===== config.mk =====
export PLATFORM = asap7
export DESIGN_NAME = instr_mem_loader_flat
export DESIGN_NICKNAME = d
export VERILOG_FILES = /design/src/rtl/instr_mem_loader_if.sv /design/src/rtl/instr_mem_loader.sv /design/src/flat_wrapper.sv
export SDC_FILE = /design/constraint.sdc
export NUM_CORES = 1
export LEC_CHECK = 0
export BUFFER_PORTS_ARGS = -buffer_cell BUFx2_ASAP7_75t_R
export CAP_MARGIN = 15
export CORE_MARGIN = 3
export CORE_UTILIZATION = 35
export CORNER = TC
export DETAILED_ROUTE_END_ITERATION = 10
export SLEW_MARGIN = 40
export SYNTH_ARGS = -nofsm -noshare
export SYNTH_HDL_FRONTEND = slang
export SYNTH_SLANG_ARGS = --single-unit

===== constraint.sdc =====
# times in ps, capacitances in fF
create_clock -name clk -period 415 [get_ports clk]
set_input_delay 20.75 -clock clk [delete_from_list [all_inputs] [get_ports clk]]
set_output_delay 20.75 -clock clk [all_outputs]
set_load 1 [all_outputs]

===== src/rtl/instr_mem_loader_if.sv =====
// -----------------------------------------------------------------------------
// instr_mem_loader_if
//   Groups the byte-stream handshake and the instruction-memory write port of
//   the loader.
//   slave  : the loader side (consumes the stream, drives the write port)
//   master : the environment side (produces the stream, observes the writes)
//
//   in_valid  : stream byte present
//   in_data   : stream byte
//   in_ready  : loader accepts a byte this cycle
//   mem_we    : one-cycle write strobe per assembled word
//   mem_addr  : word index for the write
//   mem_wdata : assembled 32-bit instruction word
// -----------------------------------------------------------------------------
interface instr_mem_loader_if;
   logic        in_valid;
   logic [7:0]  in_data;
   logic        in_ready;
   logic        mem_we;
   logic [31:0] mem_addr;
   logic [31:0] mem_wdata;

   modport slave (
      input  in_valid, in_data,
      output in_ready, mem_we, mem_addr, mem_wdata
   );

   modport master (
      output in_valid, in_data,
      input  in_ready, mem_we, mem_addr, mem_wdata
   );
endinterface


===== src/rtl/instr_mem_loader.sv =====
// -----------------------------------------------------------------------------
// instr_mem_loader
//   Fills instruction memory from a byte stream. The stream is a 16-bit
//   big-endian word count N followed by 4*N bytes; each group of four bytes
//   forms one big-endian instruction word written to consecutive word
//   addresses starting at BASE_ADDR.
//
//   clk, rst_n    : clock, asynchronous active-low reset
//   start         : pulse, begins a load from IDLE, DONE or ERR
//   abort         : pulse, cancels a load in progress
//   bus           : stream handshake + memory write port (slave modport)
//   busy          : header or data phase in progress
//   done          : last load completed, held until next start
//   error         : last header rejected (too long), held until next start
//   words_written : words written by the current or last load
// -----------------------------------------------------------------------------
module instr_mem_loader #(
   parameter int DEPTH     = 2048,
   parameter int BASE_ADDR = 0
) (
   input  logic                      clk,
   input  logic                      rst_n,
   instr_mem_loader_if.slave         bus,
   input  logic                      start,
   input  logic                      abort,
   output logic                      busy,
   output logic                      done,
   output logic                      error,
   output logic [15:0]               words_written
);

   typedef enum logic [2:0] {
      S_IDLE,
      S_LEN_HI,
      S_LEN_LO,
      S_DATA,
      S_DONE,
      S_ERR
   } state_e;

   state_e      state;
   state_e      state_nxt;
   logic [15:0] length;
   logic [1:0]  byte_cnt;
   logic [23:0] word_sr;

   logic        accept;
   logic        take;
   logic [15:0] len_new;
   logic [32:0] len_end;
   logic        len_bad;
   logic        last_word;

   // in_ready is a register, so a transfer never depends combinationally on
   // itself. An abort in the same cycle suppresses the byte: nothing of it is
   // kept.
   assign accept    = bus.in_valid && bus.in_ready;
   assign take      = accept && !abort;

   // Length as it will be once the low header byte lands.
   assign len_new   = {length[15:8], bus.in_data};
   assign len_end   = 33'(BASE_ADDR) + {17'd0, len_new};
   assign len_bad   = len_end > 33'(DEPTH);

   assign last_word = ({1'b0, words_written} + 17'd1) == {1'b0, length};

   // NOTE: every output of an always_comb gets a default first, otherwise a
   // path that skips the assignment infers a latch.
   always_comb begin
      state_nxt = state;
      case (state)
         S_IDLE, S_DONE, S_ERR: begin
            if (start) state_nxt = S_LEN_HI;
         end
         S_LEN_HI: begin
            if (abort)       state_nxt = S_IDLE;
            else if (accept) state_nxt = S_LEN_LO;
         end
         S_LEN_LO: begin
            if (abort) begin
               state_nxt = S_IDLE;
            end else if (accept) begin
               if (len_new == 16'd0) state_nxt = S_DONE;
               else if (len_bad)     state_nxt = S_ERR;
               else                  state_nxt = S_DATA;
            end
         end
         S_DATA: begin
            if (abort)                                     state_nxt = S_IDLE;
            else if (accept && byte_cnt == 2'd3 && last_word) state_nxt = S_DONE;
         end
         default: state_nxt = S_IDLE;
      endcase
   end

   // Status flags are registered from the next state so they change on the
   // same edge as the state itself and never follow the inputs directly.
   // NOTE: sequential state uses non-blocking assignments so every register
   // samples pre-edge values regardless of statement order.
   // NOTE: all datapath registers are reset as well; they are small and a
   // known value avoids X on mem_addr/mem_wdata after reset.
   always_ff @(posedge clk or negedge rst_n) begin
      if (!rst_n) begin
         state         <= S_IDLE;
         bus.in_ready  <= 1'b0;
         busy          <= 1'b0;
         done          <= 1'b0;
         error         <= 1'b0;
         bus.mem_we    <= 1'b0;
         bus.mem_addr  <= '0;
         bus.mem_wdata <= '0;
         words_written <= '0;
         length        <= '0;
         byte_cnt      <= '0;
         word_sr       <= '0;
      end else begin
         state        <= state_nxt;
         bus.in_ready <= state_nxt inside {S_LEN_HI, S_LEN_LO, S_DATA};
         busy         <= state_nxt inside {S_LEN_HI, S_LEN_LO, S_DATA};
         done         <= state_nxt == S_DONE;
         error        <= state_nxt == S_ERR;
         bus.mem_we   <= 1'b0;

         if (start && (state inside {S_IDLE, S_DONE, S_ERR})) begin
            words_written <= '0;
         end

         if (state == S_LEN_HI && take) begin
            length[15:8] <= bus.in_data;
         end

         if (state == S_LEN_LO && take) begin
            length[7:0] <= bus.in_data;
            byte_cnt    <= '0;
         end

         if (state == S_DATA && take) begin
            byte_cnt <= byte_cnt + 2'd1;
            word_sr  <= {word_sr[15:0], bus.in_data};
            if (byte_cnt == 2'd3) begin
               bus.mem_we    <= 1'b1;
               bus.mem_wdata <= {word_sr, bus.in_data};
               bus.mem_addr  <= 32'(BASE_ADDR) + 32'(words_written);
               words_written <= words_written + 16'd1;
            end
         end
      end
   end

endmodule


===== src/flat_wrapper.sv =====
// flat-port wrapper written by rule: the top's interface ports become plain ports
module instr_mem_loader_flat 
#(
   parameter int DEPTH     = 2048,
   parameter int BASE_ADDR = 0
)
  (clk, rst_n, start, abort, busy, done, error, words_written, bus_in_valid, bus_in_data, bus_in_ready, bus_mem_we, bus_mem_addr, bus_mem_wdata);
  instr_mem_loader_if bus_i ();
  input  logic clk;
  input  logic rst_n;
  input  logic start;
  input  logic abort;
  output logic busy;
  output logic done;
  output logic error;
  output logic [15:0] words_written;
  input wire logic [$bits(bus_i.in_valid)-1:0] bus_in_valid;
  input wire logic [$bits(bus_i.in_data)-1:0] bus_in_data;
  output wire logic [$bits(bus_i.in_ready)-1:0] bus_in_ready;
  output wire logic [$bits(bus_i.mem_we)-1:0] bus_mem_we;
  output wire logic [$bits(bus_i.mem_addr)-1:0] bus_mem_addr;
  output wire logic [$bits(bus_i.mem_wdata)-1:0] bus_mem_wdata;
  assign bus_i.in_valid = bus_in_valid;
  assign bus_i.in_data = bus_in_data;
  assign bus_in_ready = bus_i.in_ready;
  assign bus_mem_we = bus_i.mem_we;
  assign bus_mem_addr = bus_i.mem_addr;
  assign bus_mem_wdata = bus_i.mem_wdata;
  instr_mem_loader #(.DEPTH(DEPTH), .BASE_ADDR(BASE_ADDR)) u_core (.clk(clk), .rst_n(rst_n), .bus(bus_i), .start(start), .abort(abort), .busy(busy), .done(done), .error(error), .words_written(words_written));
endmodule

[Word-level counts from Yosys, hierarchy flattened]
Cells that the tools add are included.
Storage, ports and cells
  bits in registers: 113
  bits in latches: 0
  bits in writable memories: 0
  bits in read-only memories: 0
  input port bits: 13
  logic and storage cells: 61
  memories: 0
Cells by class
  $add $sub $neg: 3
  multipliers: 0
  divide/modulo/power cells: 0
  magnitude comparators: 1
  equality and inequality tests: 12
  shifts and indexed selects: 0
  muxes and demuxes: 17
  bitwise gates (word level): 0
  reduce and logical (&&, ||, !) cells: 16
Operators with widths (count)
  two-way mux 16 bit: 3
  two-way mux 3 bit: 9
  adder 16 x 1 -> 17 bit, second input constant: 1
  == test 17 x 16 -> 1 bit: 1
  adder 16 x 1 -> 16 bit, second input constant: 1
  greater-than comparator 16 x 12 -> 1 bit, second input constant: 1
  logical NOT 16 bit: 1
  == test 3 x 2 -> 1 bit, second input constant: 4
  == test 3 bit, second input constant: 4
  one-hot mux 3 bit (4 select lines): 1
  logical AND 1 bit: 8
  == test 3 x 1 -> 1 bit, second input constant: 2
  nonzero test 3 bit: 2
  two-way mux 2 bit: 2
  logical NOT 3 bit: 1
  OR reduction 3 bit: 1
  adder 2 x 1 -> 2 bit, second input constant: 1
  == test 2 bit, second input constant: 1
  two-way mux 1 bit: 2
  AND reduction 2 bit: 1
  nonzero test 2 bit: 1
  logical NOT 1 bit: 1

[Depth between registers and ports, before layout]
Gate-level depths: netlist of the first run.
  depth after elaboration: 8
  gate-level depth with buffers: 10
  mapped depth without buffers: 8

[Worst setup path before layout of the first run]
No wires, ideal clock.
  kind: reg-to-reg
  start: reg u_core.words_written[3]
  end: reg, netlist name u_core.bus.in_ready
  arrival: 379.0 ps
  required time: 406.7 ps
  setup slack: 27.6 ps
  cell stages (with the launch flop): 10
  buffers on the path: 2
  period minus slack after synthesis: 387.4 ps
  cells stage by stage: DFFASRHQNx1 OR4x1 BUFx4f NOR2x1 XNOR2x2 OR5x1 OR5x1 AO21x1 BUFx6f OA21x2
Between the ends
  word-level cells in the longest chain between the ends: 8
  elaborated cells on any way between the ends: 10
  those cells by class: add/sub (1); eq/ne (4); mux (3); reduce/logical (2)
RTL lines
  from (decl): RTL line instr_mem_loader.sv:29  | output logic [15:0] words_written
  from (signal assigned): RTL line instr_mem_loader.sv:144  | words_written <= words_written + 16'd1;
  adder 16 x 1 -> 17 bit (*): RTL line instr_mem_loader.sv:65  | assign last_word = ({1'b0, words_written} + 17'd1) == {1'b0, length};
  == test 17 x 16 -> 1 bit (*): RTL line instr_mem_loader.sv:65
  logical AND 1 bit (*): RTL line instr_mem_loader.sv:90  | else if (accept && byte_cnt == 2'd3 && last_word) state_nxt = S_DONE;
  two-way mux 3 bit (*): RTL line instr_mem_loader.sv:90
  two-way mux 3 bit (*): RTL line instr_mem_loader.sv:89  | if (abort) state_nxt = S_IDLE;
  one-hot mux 3 bit (4 select lines) (*): RTL line instr_mem_loader.sv:71  | case (state)
  net u_core.state_nxt[0]: RTL line instr_mem_loader.sv:42  | state_e state_nxt;
  == test 3 x 1 -> 1 bit or == test 3 x 2 -> 1 bit (tied branches): RTL line instr_mem_loader.sv:118  | bus.in_ready <= state_nxt inside {S_LEN_HI, S_LEN_LO, S_DATA};
  nonzero test 3 bit (*): RTL line instr_mem_loader.sv:118
Mark *: on every way through the listed nets, which the timed path passes. The rest lies on a longest branch.
A chain may end at the register's enable or synchronous reset.

[Worst setup path after layout of the first run]
  start: reg u_core.words_written[1]
  end: reg, netlist name u_core.bus.in_ready
Between the ends
  word-level cells in the longest chain between the ends: 8
  elaborated cells on any way between the ends: 10
  those cells by class: add/sub (1); eq/ne (4); mux (3); reduce/logical (2)
RTL lines (RTL line)
  adder 16 x 1 -> 17 bit (*): instr_mem_loader.sv:65
  == test 17 x 16 -> 1 bit (*): instr_mem_loader.sv:65
  logical AND 1 bit (*): instr_mem_loader.sv:90
  two-way mux 3 bit (*): instr_mem_loader.sv:90
  two-way mux 3 bit (*): instr_mem_loader.sv:89
  one-hot mux 3 bit (4 select lines) (*): instr_mem_loader.sv:71
  == test 3 x 1 -> 1 bit or == test 3 x 2 -> 1 bit (tied branches): instr_mem_loader.sv:118
  nonzero test 3 bit (*): instr_mem_loader.sv:118
Every way passes the cells marked *; elsewhere a longest branch is shown, timed or not.

==> metrics.cfg, run 1 <==
[floorplanning]
die_h_um=21.5
rows=56
die_width_um=21.5
coreArea_um2=234
die_area_um2=461
start_util_pct=35.9
boundaryPins=98

[logic_synthesis]
synth_warnings=1
yosysUniqueCellTypes=30
syn_area_per_cell_um2=0.145
syn_area_um2=83.8
postSynthCellCount=578
seq_area_frac_synth_pct=51.1
synth_seq_cells=113

[timing]
tns_ps=0
worst_pin_slew_ps=143
max_freq_mhz=2550
holdWs_ps=3.11
slew_viol_final=0
finalSetupViolCount=0
max_slew_margin_pct=55.2
rsz0062_at_grt=no
min_period_ps=392
skew_ps=5.70
finalCritPeriodShare_pct=94.6
final-hold-violation-count=0

[setup_path]
crit_type=register to register
rr_worst_depth=7
critPathLaunchType=register
regToRegEndpoint=u_core.bus.in_ready
cp.arrival_ps=467
end_kind=register
r2r_start=u_core.words_written[1]
crit_fanout=9
required_ps=489
r2r_slack_ps=23

[min_path]
whs_endpoint=u_core.bus.mem_wdata[2]
min-delay-start=bus_in_data[2]
hold_class=primary input to register
worst_hold_path.num_cells=4

[flow_run]
drv_cap=0

[cells_and_area]
nets=813
syn_to_final_growth_pct=24.1
layout-drive-gt1-share_pct=32.8
mostFrequentLayoutCells=DFFASRHQNx1 (113), TIEHIx1 (113), BUFx2 (102), INVx1 (79), AO21x1 (58)
stdcell_area_um2=104
n_antenna_cell=0

[grt]
grt_pass1_wl_um=2950
track_usage_pct=5.13
grt_max_degree=53
grt_pass1_vias=5117
grt_overflow_total=0

[detailed_routing]
wl_per_cell_um=2.10
drt-initial-drc-count=98
totalWireLength_um=1940
drcViolationCount=0
via_per_inst=6.13
dr.pass1.iters=2
ant_nets=0
via_count=5672

[clocking]
clkSlewWorstSetupHoldPaths_ps=15
clock_latency_ps=84
cts_htree_levels=4
cts_tree=done
clockBufferDepth=2
cts.sinks=113
root_buffer=BUFx4
cts_buffers=17
postCtsSetupRepairBufs=0
cts_resized=0

[placement]
io_buffers=81
dpl_cell_area_um2=97.2
gp_congestion=0.519
hpwl_um=1450

[power_and_ir_drop]
power_density_nw_per_um2=11000
ir_drop_mv=2.74
leakage_nw=83.5

[status]
status=completed

==> per-layer routing <==
| layer | global-route usage (%) | routed length, um |
|---|---|---|
| M3 | 9.25 | 865 |
| M2 | 11.7 | 770 |
| M6 | 0 | 0 |
| M4 | 2.82 | 237 |
| M5 | 1.44 | 67 |
| M7 | 0 | 0 |
==> cell usage after synthesis, drive strengths merged <==
library cell	count	share of area [%]
INV	80	4.2
NAND2	48	5.0
AND2	32	3.3
BUF	48	4.6
OA211	3	0.42
OA21	50	6.1
TIEHI	1	0.052
XOR2	8	1.5
OR5	8	1.1
AOI211	2	0.42
AND3	8	0.84
AO21	58	6.1
OR2	4	0.42
TIELO	1	0.052
OAI21	11	1.5
AOI21	19	2.6
DFFASRHQN	113	51
AOI22	1	0.17
XNOR2	14	2.7
OR4	6	0.73
NOR3	1	0.19
AO32	3	0.42
OR3	16	1.7
AND4	7	0.85
NOR2	36	3.8
==> worst max-delay path, stage by stage, from the launching register on <==
cell and delay [ps]:
DFFASRHQNx1 61, OR4x1 72, OR3x2 57, XNOR2x1 24
OR5x1 53, OR5x1 53, AO21x1 33, OA21x2 29
==> flip-flops by register name, indices dropped and copies added (netlist names), 2 cells and up <==
register,cells
u_core.byte_cnt,2
u_core.length,16
u_core.words_written,16
u_core.bus.mem_wdata,32
u_core.word_sr,24
u_core.bus.mem_addr,16
u_core.state,3
==> per-stage QoR <==
stage	util [%]	instances	setup WS, ps	power (mW)
floorplan	-	705	27.6	0.707
global placement	41.3	869	33.0	0.781
detailed placement	41.6	871	30.4	0.784
CTS	44.5	925	25.1	1.16
global route	44.5	925	9.79	1.19
finish	44.5	925	22.5	1.15
==> worst max path at each step <==
stage,to,slack [ps],from,cells past startpoint
after floorplan,u_core.bus.in_ready,28,u_core.words_written[3],9
after global placement,u_core.bus.in_ready,33,u_core.words_written[1],7
after detailed placement,u_core.done,30,u_core.words_written[1],7
after CTS,u_core.bus.in_ready,25,u_core.words_written[1],7
after global routing,u_core.bus.in_ready,10,u_core.words_written[1],7
final,u_core.bus.in_ready,23,u_core.words_written[1],7
==> cells by family (layout without fill, tap and decap cells) <==
kind of cell	Yosys count	after routing	share of synthesized area (%)
other	2	129	0.104
flip-flops	113	113	51.1
AO/OA/AOI/OAI	147	147	17.8
AND/OR/NAND/NOR	166	166	17.9
XOR/XNOR	22	22	4.25
buffers and inverters	128	236	8.82
==> where the power goes <==
group	leakage, nW	switching, mW	total (mW)	internal, mW
logic	56.9	0.152	0.341	0.189
registers	19.3	0.0691	0.437	0.368
clock network	7.41	0.147	0.371	0.224
==> what timing repair did <==
item                                    4_1_cts  5_1_grt
endpoints found under the setup margin        0        0
hold endpoints to repair                    120        0
hold buffers                                 22        0
==> cell type report <==
| class | count | area, um2 |
|---|---|---|
| inverter | 80 | 3.53 |
| clock buffer | 22 | 4.30 |
| clock inverter | 10 | 0.889 |
| tap | 112 | 3.27 |
| sequential | 113 | 42.8 |
| multi-input combinational | 335 | 33.5 |
| timing repair buffer | 124 | 10.1 |
| tie | 129 | 5.64 |
| fill | 1221 | 130 |
Note: power is estimated with default switching activity, not from simulation.
==> inputs of run 2 (changes only) <==
Settings changed: ABC_AREA set to 1.
==> run 2 against run 1 <==
  * Global-route usage hardly changed
  * Routed wire length is 1.2% higher
  * Synthesized cell count rose by 5.4%
  * Power down 4.3%
  * Sequential cell count is the same
  * Sequential share of layout area is 0.71 points lower
  * Sequential power up 2%
==> metrics.cfg, run 2 <==
[cells_and_area]
layout_commonest_cell=NOR2x1
reg_top3=u_core.bus.mem_wdata: 32 flops, u_core.word_sr: 24 flops
n_antenna_cell=0
mostFrequentLayoutCells=NOR2x1 (117), INVx1 (115), DFFASRHQNx1 (113), TIEHIx1 (113), BUFx2 (100)
final_cells=956
stdcell_area_um2=106
largest_reg_flops=32
syn_to_final_growth_pct=24.8
post-route-util_pct=45.2
nets=844
layout-drive-gt1-share_pct=21.8
top_register=u_core.bus.mem_wdata

[status]
status=completed

[detailed_routing]
dr_wl_m3_um=950
drcViolationCount=0
dr.pass1.iters=3
wl_m4_um=191
drt-initial-drc-count=156
ant_nets=0
wl_per_cell_um=2.06
via_count=5647
via_per_inst=5.91
totalWireLength_um=1970
routedLengthm2_um=748

[floorplanning]
die_width_um=21.6
die_h_um=21.6
die_area_um2=465
coreArea_um2=234
boundaryPins=98
rows=56
start_util_pct=36.2

[timing]
slew_viol_final=0
min_period_ps=377
holdWs_ps=2.81
finalCritPeriodShare_pct=91.0
skew_ps=6.04
tns_ps=0
finalWorstSetupSlack_ps=37.6
rsz0062_at_grt=no
worst_pin_slew_ps=127
max_freq_mhz=2650
final-hold-violation-count=0
max_slew_margin_pct=60.4
finalSetupViolCount=0

[grt]
grt_pass1_vias=5220
grt_pass1_wl_um=2970
track_usage_pct=5.16
grt_max_degree=79
grt_overflow_total=0

[logic_synthesis]
synth_top_area_share_pct=50.5
seq_area_frac_synth_pct=50.5
syn_area_um2=84.8
synth_comb_area_leader=simple AND/OR/NAND/NOR gates
netlist_top_cells_count=NOR2x1 (117), INVx1 (115), DFFASRHQNx1 (113)
yosys.area_share.adder_pct=0
postSynthCellCount=609
synth-async-reset-ratio_pct=100
synth_area_leaders=DFFASRHQNx1 (51%), NOR2x1 (12%), AO21x1 (9.3%)
syn_area_per_cell_um2=0.139
synth_flop_cell=DFFASRHQNx1
synth.most_common_cell=NOR2x1
synth_top_area_cell=DFFASRHQNx1
synth-simple-area-share_pct=21.1
synth_seq_cells=113
synth_xor_area_share_pct=2.29
synth_compound_area_share_pct=16.4
synth_warnings=1
yosysUniqueCellTypes=33

[placement]
dpl_cell_area_um2=97.5
io_buffers=81
gp_congestion=0.542
dpl.cell_count=900
hpwl_um=1420
place_ws_ps=39.3

[power_and_ir_drop]
power.total_mw=1.10
switching_share_pct=32.7
power.switching_mw=0.360
comb_power_share_pct=25.1
power_density_nw_per_um2=10400
leakage_nw=77.4
power.share.clock_pct=34.5
seq_power_share_pct=40.4
ir_drop_mv=3.04
p_int_mw=0.740

[clocking]
clockBufferDepth=2
cts_htree_levels=4
cts_tree=done
root_buffer=BUFx4
clock_latency_ps=84
cts_buffers=17
postCtsSetupRepairBufs=0
cts.sinks=113
clkSlewWorstSetupHoldPaths_ps=15

[setup_path]
end_kind=register
required_ps=479
critPathLaunchType=register
cp.arrival_ps=441
rr_worst_depth=11
crit_type=register to register
crit_fanout=8

[min_path]
hold_class=primary input to async pin

[flow_run]
drv_cap=0

[run 2: worst max-delay path, cell delays in order, from the launching register on]
cell	delay, ps
DFFASRHQNx1	75
NOR2x1	38
NAND2x2	31
NOR2x2	37
NAND3x2	30
NAND2x1	15
XOR2x2	35
NAND2x1	9
NOR2x1	13
NAND3x1	19
AOI21x1	29
AND2x4	24
[run 2: per-layer routing]
metal  track usage (%)  vias up  share of wire (%)
M1                   -     2200                  -
M2                11.4     3100                 38
M3                9.94      268                 48
M4                2.29       79                9.7
M5                1.58        0                3.8
M6                   0        0                  0
M7                   0        -                  0
[run 2: what timing repair did]
item,CTS,global route
resized for setup,0,0
endpoints found under the setup margin,0,0
hold buffers,21,0
endpoints found under the hold margin,85,0
[run 2: cell type report]
class / count / area, um2
fillers: 1255 / 129
flip-flops and latches: 113 / 42.8
multi-input cells: 339 / 33.8
repair buffers: 113 / 9.42
tie cells: 129 / 5.64
inverters: 118 / 5.21
clock buffers: 21 / 4.16
well taps: 112 / 3.27
clock inverters: 11 / 1.53
[run 2: logic make-up after synthesis]
| kind of cell | after synthesis |
|---|---|
| compound gates | 142 |
| simple gates | 185 |
| xor+xnor | 12 |
| other cells | 2 |
| buf+inv | 155 |
| flops | 113 |
[run 2: power by group through the flow]
| stage | Combinational, mW | Sequential (mW) | Clock, mW |
|---|---|---|---|
| 3_3_place_gp | 0.269 | 0.452 | 0 |
| 4_1_cts | 0.276 | 0.445 | 0.385 |
| 2_1_floorplan | 0.232 | 0.443 | 0 |
| 6_report | 0.276 | 0.445 | 0.379 |
| 5_1_grt | 0.294 | 0.449 | 0.397 |
| 3_5_place_dp | 0.270 | 0.451 | 0 |
[run 2: final timing paths]
check	to	startpoint	slack [ps]
min in group clk	u_core.bus.mem_wdata[3]	bus_in_data[3]	6
hold reg to reg	u_core.bus.mem_wdata[26]	u_core.bus.mem_wdata[26]	69
max in group asynchronous	u_core.words_written[11]	rst_n	339
hold / removal	u_core.bus.mem_wdata[21]	rst_n	3
setup / recovery	u_core.done	u_core.words_written[2]	38
setup reg to reg	u_core.done	u_core.words_written[2]	38
==> inputs of run 3 (changes only) <==
Clock period 415 ps to 370 ps, I/O delays scaled along.
==> run 3 against run 2 <==
  * Worst setup slack got worse by 25 ps
  * Sequential power grew 12%
  * Global-route usage about the same
  * First-iteration DRC count is 33% lower
  * Design area rose by 0.85%
  * Via count up 1.3%
  * Combinational power increased by 13%
  * Non-clock buffer count rose by 16
  * Critical path depth unchanged
==> metrics.cfg, run 3 (synthesis results as in run 2) <==
[timing]
holdWs_ps=4.56
max_freq_mhz=2800
min_period_ps=358
finalSetupViolCount=0
rsz0062_at_grt=yes
tns_ps=0
worst_pin_slew_ps=179
skew_ps=5.34
max_slew_margin_pct=44.0
final-hold-violation-count=0
finalCritPeriodShare_pct=96.6
slew_viol_final=0

[placement]
gp_congestion=0.537
dpl_cell_area_um2=98.8
hpwl_um=1420
io_buffers=81

[cells_and_area]
nets=860
mostFrequentLayoutCells=INVx1 (115), NOR2x1 (115), DFFASRHQNx1 (113), TIEHIx1 (113), BUFx2 (103)
stdcell_area_um2=107
largest_reg_flops=32
n_antenna_cell=0
reg_top3=u_core.bus.mem_wdata: 32 flops, u_core.word_sr: 24 flops
top_register=u_core.bus.mem_wdata
nFillCells=1264
layout-drive-gt1-share_pct=23.5
syn_to_final_growth_pct=25.8

[grt]
grt_overflow_total=0
grt_pass1_wl_um=2990
grt_max_degree=79
grt_pass1_vias=5227
track_usage_pct=5.15

[clocking]
root_buffer=BUFx4
cts_buffers=17
clock_latency_ps=84
cts.sinks=113
clockBufferDepth=2
cts_htree_levels=4
clkSlewWorstSetupHoldPaths_ps=15
cts_tree=done

[flow_run]
drv_cap=0

[detailed_routing]
via_count=5718
drcViolationCount=0
via_per_inst=5.88
ant_nets=0
totalWireLength_um=1960
dr.pass1.iters=3
drt-initial-drc-count=105
wl_per_cell_um=2.02

[setup_path]
required_ps=432
critPathLaunchType=register
cp-startpoint=u_core.words_written[0]
r2r_start=u_core.words_written[0]
cp.arrival_ps=420
end_kind=register
crit_fanout=8
crit_type=register to register
r2r_slack_ps=12

[power_and_ir_drop]
power_density_nw_per_um2=11300
leakage_nw=78.4
power.total_mw=1.21
ir_drop_mv=3.65

[min_path]
min-delay-start=bus_in_data[1]
hold_class=primary input to register

[floorplanning]
die_width_um=21.6
start_util_pct=36.2
die_area_um2=465
coreArea_um2=234
boundaryPins=98
die_h_um=21.6
rows=56

[status]
status=completed

-- run 3: final cells by class --
type                    instances  area [um2]  share of cell area, %
multi-input cells             339        33.9                   31.7
repair buffers                129        10.1                   9.50
well taps                     112        3.27                   3.06
inverters                     118        5.21                   4.88
clock inverters                15        2.39                   2.24
flip-flops and latches        113        42.8                   40.1
tie cells                     129        5.64                   5.29
clock buffers                  17        3.37                   3.16
-- run 3: final timing paths --
kind                       cells past startpoint                       end
max reg2reg                                   11              u_core.error
min                                            4   u_core.bus.mem_wdata[1]
min in group asynchronous                      5          u_core.length[2]
min reg2reg                                    2  u_core.bus.mem_wdata[26]
max in group asynchronous                      6         u_core.length[15]
max                                           11              u_core.error
-- run 3: through the flow --
stage	util, %	std cells	worst slack, ps
after global routing	45.5	972	-4.47
final	45.5	972	12.4
after floorplan	-	736	14.3
after CTS	45.3	968	11.0
after global placement	42.1	913	14.1
after detailed placement	42.1	913	7.99
-- run 3: repair_timing --
item                                   CTS  global route
setup endpoints to repair                0             4
hold buffers                            23             0
endpoints found under the hold margin  132             0
setup buffers                            0             4
gates resized for setup                  0             2
-- run 3: critical path: stages (launching register included) --
cell         delay (ps)
DFFASRHQNx1          68
NOR2x2               28
NAND2x2              25
NOR2x2               32
NAND3x2              36
NAND2x2              16
NAND2x2              13
XOR2x1               24
NOR2x1               14
NAND3x1              30
AOI21x1              27
AOI21x1              18
-- run 3: report_power, final --
group          internal [mW]  switching (mW)  leakage (nW)
clock network          0.213           0.188          6.95
registers              0.426          0.0715          20.3
logic                  0.154           0.157          51.1
-- run 3: layer usage --
metal	vias to the layer above	GRT usage (%)	wire length, um
M1	2231	-	-
M2	3119	11.3	754
M3	288	9.85	927
M4	80	2.53	204
M5	0	1.53	74
M6	0	0	0
M7	-	0	0
